$ cat config.mk
export PLATFORM = ihp-sg13g2
export DESIGN_NAME = guess_entry
export DESIGN_NICKNAME = d
export VERILOG_FILES = /design/src/rtl/mastermind_pkg.sv /design/src/rtl/guess_digit_bank.sv /design/src/rtl/guess_entry.sv
export SDC_FILE = /design/constraint.sdc
export NUM_CORES = 1
export LEC_CHECK = 0
export BUFFER_PORTS_ARGS = -buffer_cell sg13g2_buf_2
export CAP_MARGIN = 25
export CORE_MARGIN = 17
export CORE_UTILIZATION = 35
export DETAILED_ROUTE_END_ITERATION = 10
export PLACE_DENSITY = 0.59
export REMOVE_ABC_BUFFERS = 1
export SETUP_SLACK_MARGIN = 0.1
export SLEW_MARGIN = 0
export SYNTH_ARGS = -nofsm -noshare
export SYNTH_HDL_FRONTEND = slang
export SYNTH_SLANG_ARGS = --single-unit
$ cat constraint.sdc
create_clock -name clk -period 1.3 [get_ports clk]
set_input_delay 0.26 -clock clk [delete_from_list [all_inputs] [get_ports clk]]
set_output_delay 0.26 -clock clk [all_outputs]
set_load 0.01 [all_outputs]
$ cat src/rtl/mastermind_pkg.sv
// Shared types and default sizing for the Mastermind guess path.
package mastermind_pkg;

    localparam int NUM_DIGITS   = 4;
    localparam int DIGIT_W      = 3;
    localparam int NUM_COLORS   = 6;
    localparam int MAX_ATTEMPTS = 10;
    localparam int CNT_W        = 4;

    typedef enum logic [1:0] {
        IDLE,
        ENTRY,
        SUBMIT,
        OVER
    } state_e;

    typedef logic [NUM_DIGITS*DIGIT_W-1:0] guess_t;

endpackage

$ cat src/rtl/guess_digit_bank.sv
// Indexed digit register file; write, clear-one and clear-all.
import mastermind_pkg::*;

module guess_digit_bank #(
    parameter int NUM_DIGITS = mastermind_pkg::NUM_DIGITS,
    parameter int DIGIT_W    = mastermind_pkg::DIGIT_W,
    parameter int IDX_W      = 2
) (
    input  logic                          clk,
    input  logic                          reset,
    input  logic                          wr_en_i,
    input  logic                          clr_one_i,
    input  logic                          clr_all_i,
    input  logic [IDX_W-1:0]              idx_i,
    input  logic [DIGIT_W-1:0]            data_i,
    output logic [NUM_DIGITS*DIGIT_W-1:0] guess_o
);

    logic [DIGIT_W-1:0] dig_q [NUM_DIGITS];

    always_ff @(posedge clk) begin
        if (reset || clr_all_i) begin
            for (int i = 0; i < NUM_DIGITS; i++) begin
                dig_q[i] <= '0;
            end
        end else if (wr_en_i) begin
            dig_q[idx_i] <= data_i;
        end else if (clr_one_i) begin
            dig_q[idx_i] <= '0;
        end
    end

    always_comb begin
        guess_o = '0;
        for (int i = 0; i < NUM_DIGITS; i++) begin
            guess_o[i*DIGIT_W +: DIGIT_W] = dig_q[i];
        end
    end

endmodule

$ cat src/rtl/guess_entry.sv
// Guess collection FSM and attempt counter for the Mastermind machine.
// Define GUESS_BACKSPACE_EN to enable digit deletion with del_pulse.
import mastermind_pkg::*;

module guess_entry #(
    parameter int NUM_DIGITS   = mastermind_pkg::NUM_DIGITS,
    parameter int DIGIT_W      = mastermind_pkg::DIGIT_W,
    parameter int NUM_COLORS   = mastermind_pkg::NUM_COLORS,
    parameter int MAX_ATTEMPTS = mastermind_pkg::MAX_ATTEMPTS,
    parameter int CNT_W        = mastermind_pkg::CNT_W,
    localparam int IDX_W = (NUM_DIGITS > 1) ? $clog2(NUM_DIGITS) : 1
) (
    input  logic                          clk,
    input  logic                          reset,
    input  logic                          clearall,
    input  logic                          restartgame,
    input  logic                          enter_pulse,
    input  logic [DIGIT_W-1:0]            sw_digit,
    input  logic                          del_pulse,
    input  logic                          guess_ready,
    input  logic                          win,
    output logic                          guess_valid,
    output logic [NUM_DIGITS*DIGIT_W-1:0] guess_out,
    output logic [IDX_W-1:0]              digit_idx,
    output logic [CNT_W-1:0]              attempt_cnt,
    output logic                          digit_err,
    output logic                          game_over,
    output logic                          game_won
);

    localparam logic [IDX_W-1:0] LAST_IDX = IDX_W'(NUM_DIGITS - 1);
    localparam logic [CNT_W-1:0] MAX_CNT  = CNT_W'(MAX_ATTEMPTS);
    localparam logic [DIGIT_W:0] NCOL     = (DIGIT_W+1)'(NUM_COLORS);

    state_e             state_q, state_d;
    logic [IDX_W-1:0]   idx_q, idx_d;
    logic [CNT_W-1:0]   cnt_q, cnt_d, cnt_inc;
    logic               valid_q;
    logic               err_q, err_d;
    logic               over_q, over_d;
    logic               won_q, won_d;
    logic               wr_en, clr_one, clr_all;
    logic [IDX_W-1:0]   bank_idx;
    logic               digit_ok;

    assign digit_ok = ({1'b0, sw_digit} < NCOL);
    assign cnt_inc  = cnt_q + 1'b1;

`ifdef GUESS_BACKSPACE_EN
`else
    logic unused_del;
    assign unused_del = del_pulse;
`endif

    always_comb begin
        state_d  = state_q;
        idx_d    = idx_q;
        cnt_d    = cnt_q;
        err_d    = 1'b0;
        over_d   = over_q;
        won_d    = won_q;
        wr_en    = 1'b0;
        clr_one  = 1'b0;
        clr_all  = 1'b0;
        bank_idx = idx_q;
        if (clearall || restartgame) begin
            state_d = restartgame ? ENTRY : IDLE;
            idx_d   = '0;
            cnt_d   = '0;
            over_d  = 1'b0;
            won_d   = 1'b0;
            clr_all = 1'b1;
        end else begin
            unique case (state_q)
                IDLE: begin
                end
                ENTRY: begin
                    if (enter_pulse) begin
                        if (digit_ok) begin
                            wr_en = 1'b1;
                            if (idx_q == LAST_IDX) begin
                                idx_d   = '0;
                                state_d = SUBMIT;
                            end else begin
                                idx_d = idx_q + 1'b1;
                            end
                        end else begin
                            err_d = 1'b1;
                        end
                    end
`ifdef GUESS_BACKSPACE_EN
                    else if (del_pulse && (idx_q != '0)) begin
                        idx_d    = idx_q - 1'b1;
                        bank_idx = idx_q - 1'b1;
                        clr_one  = 1'b1;
                    end
`endif
                end
                SUBMIT: begin
                    if (guess_ready) begin
                        cnt_d = cnt_inc;
                        if (win) begin
                            state_d = OVER;
                            over_d  = 1'b1;
                            won_d   = 1'b1;
                        end else if (cnt_inc == MAX_CNT) begin
                            state_d = OVER;
                            over_d  = 1'b1;
                            won_d   = 1'b0;
                        end else begin
                            state_d = ENTRY;
                            clr_all = 1'b1;
                        end
                    end
                end
                OVER: begin
                end
                default: state_d = IDLE;
            endcase
        end
    end

    always_ff @(posedge clk) begin
        if (reset) begin
            state_q <= IDLE;
            idx_q   <= '0;
            cnt_q   <= '0;
            valid_q <= 1'b0;
            err_q   <= 1'b0;
            over_q  <= 1'b0;
            won_q   <= 1'b0;
        end else begin
            state_q <= state_d;
            idx_q   <= idx_d;
            cnt_q   <= cnt_d;
            valid_q <= (state_d == SUBMIT);
            err_q   <= err_d;
            over_q  <= over_d;
            won_q   <= won_d;
        end
    end

    guess_digit_bank #(
        .NUM_DIGITS (NUM_DIGITS),
        .DIGIT_W    (DIGIT_W),
        .IDX_W      (IDX_W)
    ) u_bank (
        .clk       (clk),
        .reset     (reset),
        .wr_en_i   (wr_en),
        .clr_one_i (clr_one),
        .clr_all_i (clr_all),
        .idx_i     (bank_idx),
        .data_i    (sw_digit),
        .guess_o   (guess_out)
    );

    assign guess_valid = valid_q;
    assign digit_idx   = idx_q;
    assign attempt_cnt = cnt_q;
    assign digit_err   = err_q;
    assign game_over   = over_q;
    assign game_won    = won_q;

endmodule

==> flow_metrics.tcl, run 1 <==
set metrics [dict create \
    finalWorstSetupSlack_ps 172 \
    h-tree-depth 2 \
    yosysSeqAreaShare 0.563 \
    p_leak_nw 189 \
    final_common_cell "buf_2" \
    grt_pass1_wl_um 6110 \
    diodes 0 \
    final-seq-area_um2 1180 \
    die_h_um 111 \
    post-place-cells 162 \
    setup_viol 0 \
    grt_pass1_vias 911 \
    globalplace.congestion 0.477 \
    postRouteAntennaNets 0 \
    crit_required_ps 1380 \
    grt-ovfl-total 0 \
    syn_inst 105 \
    syn_area_per_cell_um2 19.9 \
    drive_above_1_share 0.251 \
    totalWireLength_um 3760 \
    postCtsSetupRepairBufs 0 \
    vias 819 \
    min_path_type "input pin to flip-flop" \
    hold_buffers 0 \
    synth_area_um2 2090 \
    drv_fanout 0 \
    status "finished, final reports clean" \
    clock_skew_ps 2.26 \
    tapCellCount 0 \
    synth_cell_type_count 22 \
    dieArea_um2 12400 \
    grt_antenna_before_repair 0 \
    path_class "flip-flop to flip-flop" \
    pre_cts_slack_ps 92.9 \
    dp_hpwl_um 3030 \
    end_kind "flip-flop" \
    grt_start_max_net_pins 8 \
    synthTopCellsByArea "dfrbpq_1, mux2_1, and2_1" \
    cts_resized 0 \
    grt_use_total 0.0469 \
    area_growth_syn_to_layout_pct 25.3 \
    ir_drop_mv 5.92 \
    wl_per_cell_um 22.5 \
    num_rows 19 \
    drv_slew 0 \
    max_freq_mhz 886 \
    portBuffers 31 \
    ios 33 \
    clk_pin_slew_worst_paths_ps 40 \
    cts.sinks 24 \
    start_kind "flip-flop" \
    crit_path_max_fanout 7 \
    drt_first_pass_iters 4 \
    synth_warnings 1 \
    fp.coreArea_um2 5520 \
    drcViolationCount 0 \
    chipWidth_um 111 \
    mostFrequentLayoutCells "buf_2, dfrbpq_1, tiehi" \
    powerDensity_nw_per_um2 510 \
    worstPathArrival_ps 1210 \
    ys_ff_latch 24 \
    cts-root-buf "buf_4" \
    clk_latency_ps 190 \
    max-clock-path-buffers 2 \
    fin_crit_sh 0.868 \
    rsz0062_at_grt "no" \
    nFillCells 333 \
    hold_viol_final 0 \
    cts_buffers 5 \
    fin_cells 167 \
    multi_input_area_um2 831 \
    yosysTopAreaCell "dfrbpq_1" \
    drt_iter0_markers 49 \
    yosysTopAreaCellShare 0.563 \
    nNetsFinal 180 \
    maxCapViolations 0 \
    fin_setup_tns_ps 0 \
    cts_tree "done" \
    viasPerCell 4.90 \
    min_period_ps 1130 \
    worst_pin_slew_ps 298 \
    start_util 0.378 \
    relSlewSlack 0.881 \
]
==> final timing paths <==
kind / from / endpoint / slack [ps] / depth (start not counted)
min: reset / state_q[0] / 180 / 2
min reg2reg: game_won / game_won / 330 / 2
max reg2reg: state_q[1] / u_bank.dig_q[1][1] / 170 / 5
max: state_q[1] / u_bank.dig_q[1][1] / 170 / 5
==> synth_stat cells <==
| master | n |
|---|---|
| or3_2 | 1 |
| o21ai_1 | 2 |
| or3_1 | 1 |
| buf_4 | 2 |
| tiehi | 1 |
| nand3_1 | 1 |
| buf_2 | 1 |
| mux2_1 | 12 |
| nor2_1 | 9 |
| xnor2_1 | 3 |
| inv_1 | 5 |
| a21oi_1 | 6 |
| nand3b_1 | 1 |
| nor2b_1 | 4 |
| nand4_1 | 2 |
| buf_1 | 1 |
| nand2_1 | 3 |
| dfrbpq_1 | 24 |
| and2_1 | 16 |
| xor2_1 | 3 |
| nor3_1 | 3 |
| nor4_2 | 4 |
==> report_power, final <==
part | internal [W] | switching, W
Clock | 0.000142 | 0.000143
Sequential | 0.000999 | 0.00000139
Combinational | 0.0000164 | 0.0000305
Total | 0.00116 | 0.000175
==> cell families after synthesis <==
kind of cell / count (synthesis) / synth area share
AOI/OAI and AO/OA: 8 / 0.0348
xor gates and xnor gates: 6 / 0.0417
buffers and inverters: 9 / 0.0348
DFF: 24 / 0.563
muxes: 12 / 0.104
other: 1 / 0.00348
and+or+nand+nor: 45 / 0.217
==> area by class of cell <==
type	instances	area share
repair buffers	38	0.128
multi-input cells	71	0.318
inverters	5	0.0104
tie cells	24	0.0666
flip-flops and latches	24	0.450
clock buffers	5	0.0278
==> per-stage QoR <==
step	area, um^2	utilization	total power (W)	hold slack (ps)
3_5_place_dp	2540	0.461	0.00106	322
3_3_place_gp	2540	0.461	0.00106	303
6_report	2610	0.474	0.00133	183
5_1_grt	2610	0.474	0.00139	168
2_1_floorplan	2210	-	0.00104	301
4_1_cts	2610	0.474	0.00135	173
==> registers in the layout, indices dropped and copies added (netlist names) <==
| register | cells |
|---|---|
| u_bank.dig_q | 12 |
| attempt_cnt | 4 |
| digit_idx | 2 |
| state_q | 2 |
| digit_err | 1 |
| game_over | 1 |
| game_won | 1 |
| guess_valid | 1 |
==> worst max-delay path, cell delays in order, from the launching register on <==
cell and delay, ps:
dfrbpq_1 200, nand3b_1 100, buf_2 130, nor4_2 280
mux2_1 230, and2_1 70
==> routing by layer <==
metal | part of all wire | wire length [um] | vias to the layer above | track usage
Metal4 | 0.0019 | 7 | 0 | 0
Metal3 | 0.43 | 1610 | 2 | 0.0681
Metal2 | 0.57 | 2150 | 349 | 0.127
Metal5 | 0 | 0 | - | 0
Metal1 | - | - | 468 | -
Note: power is estimated with default switching activity, not from simulation.
==> run 2: changes to the inputs <==
==> constraint.sdc (replaced) <==
create_clock -name clk -period 1.3 [get_ports clk]
set_input_delay 0.13 -clock clk [delete_from_list [all_inputs] [get_ports clk]]
set_output_delay 0.13 -clock clk [all_outputs]
set_load 0.01 [all_outputs]
==> run 2 against run 1 <==
Compared with the run above: utilization grew 0.49 points; non-clock buffer count grew 3; combinational power grew 3%; total power grew 0.71%; sequential power is essentially flat; register-to-register slack gained 20 ps; sequential share of layout area shrank 0.39 points; worst hold slack lost 130 ps; flip-flop and latch count is the same; die area is the same; wire length grew 0.35%; setup slack gained 18 ps; critical endpoint is now u_bank.dig_q[1][0]; largest power group unchanged.
==> flow_metrics.tcl, run 2 (same netlist as run 1, synthesis figures left out) <==
set metrics [dict create \
    nNetsFinal 183 \
    reg2reg_depth 5 \
    diodes 0 \
    globalplace.congestion 0.476 \
    drv_fanout 0 \
    cts_tree "done" \
    vias 830 \
    clock_skew_ps 2.30 \
    worst_pin_slew_ps 243 \
    totalWireLength_um 3780 \
    crit_path_top_delay_cell "nor4_2" \
    dieArea_um2 12400 \
    power_w 0.00134 \
    cts_buffers 5 \
    tapCellCount 0 \
    min_period_ps 1110 \
    grt_pass1_vias 904 \
    maxCapViolations 0 \
    cts.sinks 24 \
    worstPathArrival_ps 1190 \
    drcViolationCount 0 \
    crit_chain "nand3b_1 -> buf_2 -> nor4_2 -> mux2_1 -> and2_1" \
    hold_buffers 0 \
    portBuffers 31 \
    rsz0062_at_grt "no" \
    drt_first_pass_iters 4 \
    fin_crit_sh 0.854 \
    drt_iter0_markers 28 \
    postRouteAntennaNets 0 \
    grt-ovfl-total 0 \
    p_leak_nw 187 \
    ios 33 \
    clk_pin_slew_worst_paths_ps 40 \
    setup_viol 0 \
    largest_register_ffs 12 \
    viasPerCell 4.88 \
    status "finished, final reports clean" \
    fin_setup_tns_ps 0 \
    area_growth_syn_to_layout_pct 26.6 \
    hold_viol_final 0 \
    max-clock-path-buffers 2 \
    fp.coreArea_um2 5520 \
    powerDensity_nw_per_um2 508 \
    ir_drop_mv 3.10 \
    crit_required_ps 1380 \
    grt_pass1_wl_um 6060 \
    chipWidth_um 111 \
    die_h_um 111 \
    clk_latency_ps 190 \
    min_path_type "input pin to flip-flop" \
    max_freq_mhz 901 \
    grt_antenna_before_repair 0 \
    relSlewSlack 0.903 \
    end_kind "flip-flop" \
    num_rows 19 \
    h-tree-depth 2 \
    drv_slew 0 \
    nFillCells 345 \
    start_util 0.378 \
    wl_per_cell_um 22.2 \
    mostFrequentLayoutCells "buf_2, tiehi, dfrbpq_1" \
    drive_above_1_share 0.265 \
    final_common_cell "buf_2" \
    path_class "flip-flop to flip-flop" \
    top_register "u_bank.dig_q" \
    utilization 0.479 \
    grt_start_max_net_pins 9 \
    cts-root-buf "buf_4" \
    grt_use_total 0.0465 \
    crit_path_max_fanout 6 \
    hold_path_depth 2 \
    dp_hpwl_um 3010 \
    cp_slowest_stage_delay_ps 240 \
    start_kind "flip-flop" \
]
==> run 2: cell count changes in the layout (fill, tap and decap cells not counted) <==
cell and delta:
buf_2 +2, buf_1 +1, dfrbpq_1 -1, dfrbpq_2 +1
==> run 2: repair_timing <==
| item | CTS | global route |
|---|---|---|
| setup endpoints to repair | 0 | 9 |
| resized for setup | 0 | 2 |
| setup buffers | 0 | 4 |
==> run 2: layer usage <==
layer | vias to the layer above | track usage | wire length (um)
Metal4 | 0 | 0 | 24
Metal1 | 476 | - | -
Metal2 | 350 | 0.128 | 2210
Metal3 | 4 | 0.0660 | 1540
Metal5 | - | 0 | 0
==> run 2: critical path: cells and delay by family, from the launching register on <==
family        cells  cell delay, ps
simple gates      3             460
mux               1             210
flops             1             200
buf+inv           1             140
==> run 2: worst paths after layout <==
| check | start | endpoint | slack (ps) |
|---|---|---|---|
| max | state_q[1] | u_bank.dig_q[1][0] | 190 |
| min | reset | state_q[0] | 60 |
| max reg2reg | state_q[1] | u_bank.dig_q[1][0] | 190 |
| min reg2reg | game_won | game_won | 330 |
==> run 2: final cells by class <==
class                      instances  area [um^2]  share of cell area
inverter                           5         27.2              0.0103
timing repair buffer              41          359               0.136
sequential                        24         1180               0.446
tie                               24          174              0.0659
multi-input combinational         71          831               0.315
clock buffer                       5         72.6              0.0275
==> run 2: power breakdown <==
part	internal (W)	switching, W
clock network	0.000142	0.000152
registers	0.000999	0.00000144
logic	0.0000171	0.0000311
total	0.00116	0.000184
==> run 2: stage by stage <==
| step | setup slack (ps) | std cells | hold WS, ps | instance area, um^2 |
|---|---|---|---|---|
| after detailed placement | 138 | 161 | 253 | 2530 |
| after global placement | 140 | 161 | 249 | 2530 |
| after global routing | 98.8 | 170 | 41.4 | 2640 |
| after floorplan | 154 | 124 | 183 | 2210 |
| final | 190 | 170 | 56.2 | 2640 |
| after CTS | 125 | 166 | 46.1 | 2610 |
==> run 3: changes to the inputs <==
--- a/config.mk
+++ b/config.mk
@@ -11,7 +11,6 @@
 export CORE_UTILIZATION = 35
 export DETAILED_ROUTE_END_ITERATION = 10
 export PLACE_DENSITY = 0.59
-export REMOVE_ABC_BUFFERS = 1
 export SETUP_SLACK_MARGIN = 0.1
 export SLEW_MARGIN = 0
 export SYNTH_ARGS = -nofsm -noshare
==> run 3 against run 2 <==
Compared with the run above: fmax fell by 1.6%; final cell count is 1.8% higher; clock-buffer cell count unchanged; worst hold slack got worse by 1.7 ps; via count is 0.48% lower; sequential power hardly changed; critical path depth grew 2; non-clock buffer count grew 3; die area stayed put; utilization increased by 0.62 points.
==> flow_metrics.tcl, run 3 (same netlist as run 1, synthesis figures left out) <==
set metrics [dict create \
    status "finished, final reports clean" \
    cts-root-buf "buf_4" \
    final_common_cell "buf_2" \
    wl_per_cell_um 20.8 \
    rsz0062_at_grt "no" \
    end_kind "flip-flop" \
    portBuffers 31 \
    top_register "u_bank.dig_q" \
    fp.coreArea_um2 5520 \
    dp_hpwl_um 2840 \
    wl_metal3_um 1440 \
    drt_iter0_markers 31 \
    start_util 0.378 \
    num_rows 19 \
    die_h_um 111 \
    crit_path_max_fanout 4 \
    maxCapViolations 0 \
    grt-ovfl-total 0 \
    max-clock-path-buffers 2 \
    clk_latency_ps 190 \
    totalWireLength_um 3600 \
    p_sw_w 0.000182 \
    largest_register_ffs 12 \
    drcViolationCount 0 \
    drive_above_1_share 0.272 \
    drt_first_pass_iters 2 \
    ios 33 \
    fin_setup_tns_ps 0 \
    viasPerCell 4.77 \
    wl_metal4_um 0 \
    pwr-share-comb 0.036 \
    tapCellCount 0 \
    cts.sinks 24 \
    crit_required_ps 1380 \
    clock_skew_ps 3.61 \
    drt-metal2-wl_um 2160 \
    p_clk_frac 0.218 \
    h-tree-depth 2 \
    chipWidth_um 111 \
    globalplace.congestion 0.463 \
    clk_pin_slew_worst_paths_ps 40 \
    grt_antenna_before_repair 0 \
    seq_power_share 0.746 \
    grt_start_max_net_pins 9 \
    hold_path_depth 2 \
    worstPathArrival_ps 1210 \
    switching_share 0.136 \
    p_leak_nw 189 \
    fin_crit_sh 0.868 \
    ir_drop_mv 8.93 \
    drv_slew 0 \
    area_growth_syn_to_layout_pct 28.3 \
    min_path_type "input pin to flip-flop" \
    postRouteAntennaNets 0 \
    hold_viol_final 0 \
    dieArea_um2 12400 \
    hold_buffers 0 \
    reg2reg_depth 7 \
    nNetsFinal 186 \
    cts_buffers 5 \
    drv_fanout 0 \
    max_freq_mhz 886 \
    nFillCells 337 \
    powerDensity_nw_per_um2 501 \
    grt_pass1_vias 894 \
    min_period_ps 1130 \
    diodes 0 \
    setup_viol 0 \
    grt_pass1_wl_um 5520 \
    p_int_w 0.00116 \
    mostFrequentLayoutCells "buf_2, dfrbpq_1, tiehi" \
    grt_use_total 0.0425 \
    relSlewSlack 0.906 \
    worst_pin_slew_ps 235 \
    vias 826 \
    power_w 0.00134 \
    start_kind "flip-flop" \
    cts_tree "done" \
    path_class "flip-flop to flip-flop" \
]
-- run 3: area by class of cell --
type | count | area, um^2 | area share
Clock buffer | 5 | 72.6 | 0.0271
Inverter | 5 | 27.2 | 0.0102
Multi-Input combinational cell | 71 | 836 | 0.313
Sequential cell | 24 | 1180 | 0.439
Tie cell | 24 | 174 | 0.0651
Timing Repair Buffer | 44 | 390 | 0.146
-- run 3: final timing paths --
path	startpoint	slack [ps]	end
max reg2reg	state_q[1]	170	u_bank.dig_q[2][2]
min	reset	50	state_q[0]
min reg2reg	game_won	310	game_won
max	state_q[1]	170	u_bank.dig_q[2][2]
-- run 3: metrics by stage --
step / area, um^2 / cells / util / setup slack (ps) / hold WS [ps]
after floorplan: 2250 / 128 / - / 291 / 183
after global placement: 2530 / 161 / 0.459 / 123 / 254
after detailed placement: 2530 / 161 / 0.459 / 106 / 257
after CTS: 2630 / 168 / 0.476 / 114 / 48.9
after global routing: 2680 / 173 / 0.485 / 98.6 / 38.6
final: 2680 / 173 / 0.485 / 172 / 54.5
-- run 3: per-layer routing --
layer | up-vias | track usage | part of all wire
Metal5 | - | 0 | 0
Metal1 | 483 | - | -
Metal4 | 0 | 0 | 0
Metal2 | 343 | 0.112 | 0.60
Metal3 | 0 | 0.0643 | 0.40
-- run 3: power groups by stage --
stage | logic [W] | clock network (W) | registers, W
final | 0.0000485 | 0.000292 | 0.00100
after global routing | 0.0000551 | 0.000338 | 0.000998
after CTS | 0.0000473 | 0.000306 | 0.00100
after detailed placement | 0.0000449 | 0 | 0.00101
after global placement | 0.0000446 | 0 | 0.00101
after floorplan | 0.0000275 | 0 | 0.00101
-- run 3: what timing repair did --
action | in CTS | in global routing
resized for setup | 0 | 2
setup buffers | 2 | 5
endpoints found under the setup margin | 3 | 11
pin swaps | 0 | 4
-- run 3: critical path, cell delays in order (launching register included) --
cell and delay (ps):
dfrbpq_1 200, nand3b_1 120, buf_4 100, buf_1 90, nor4_2 140, buf_2 130
mux2_1 160, and2_1 80
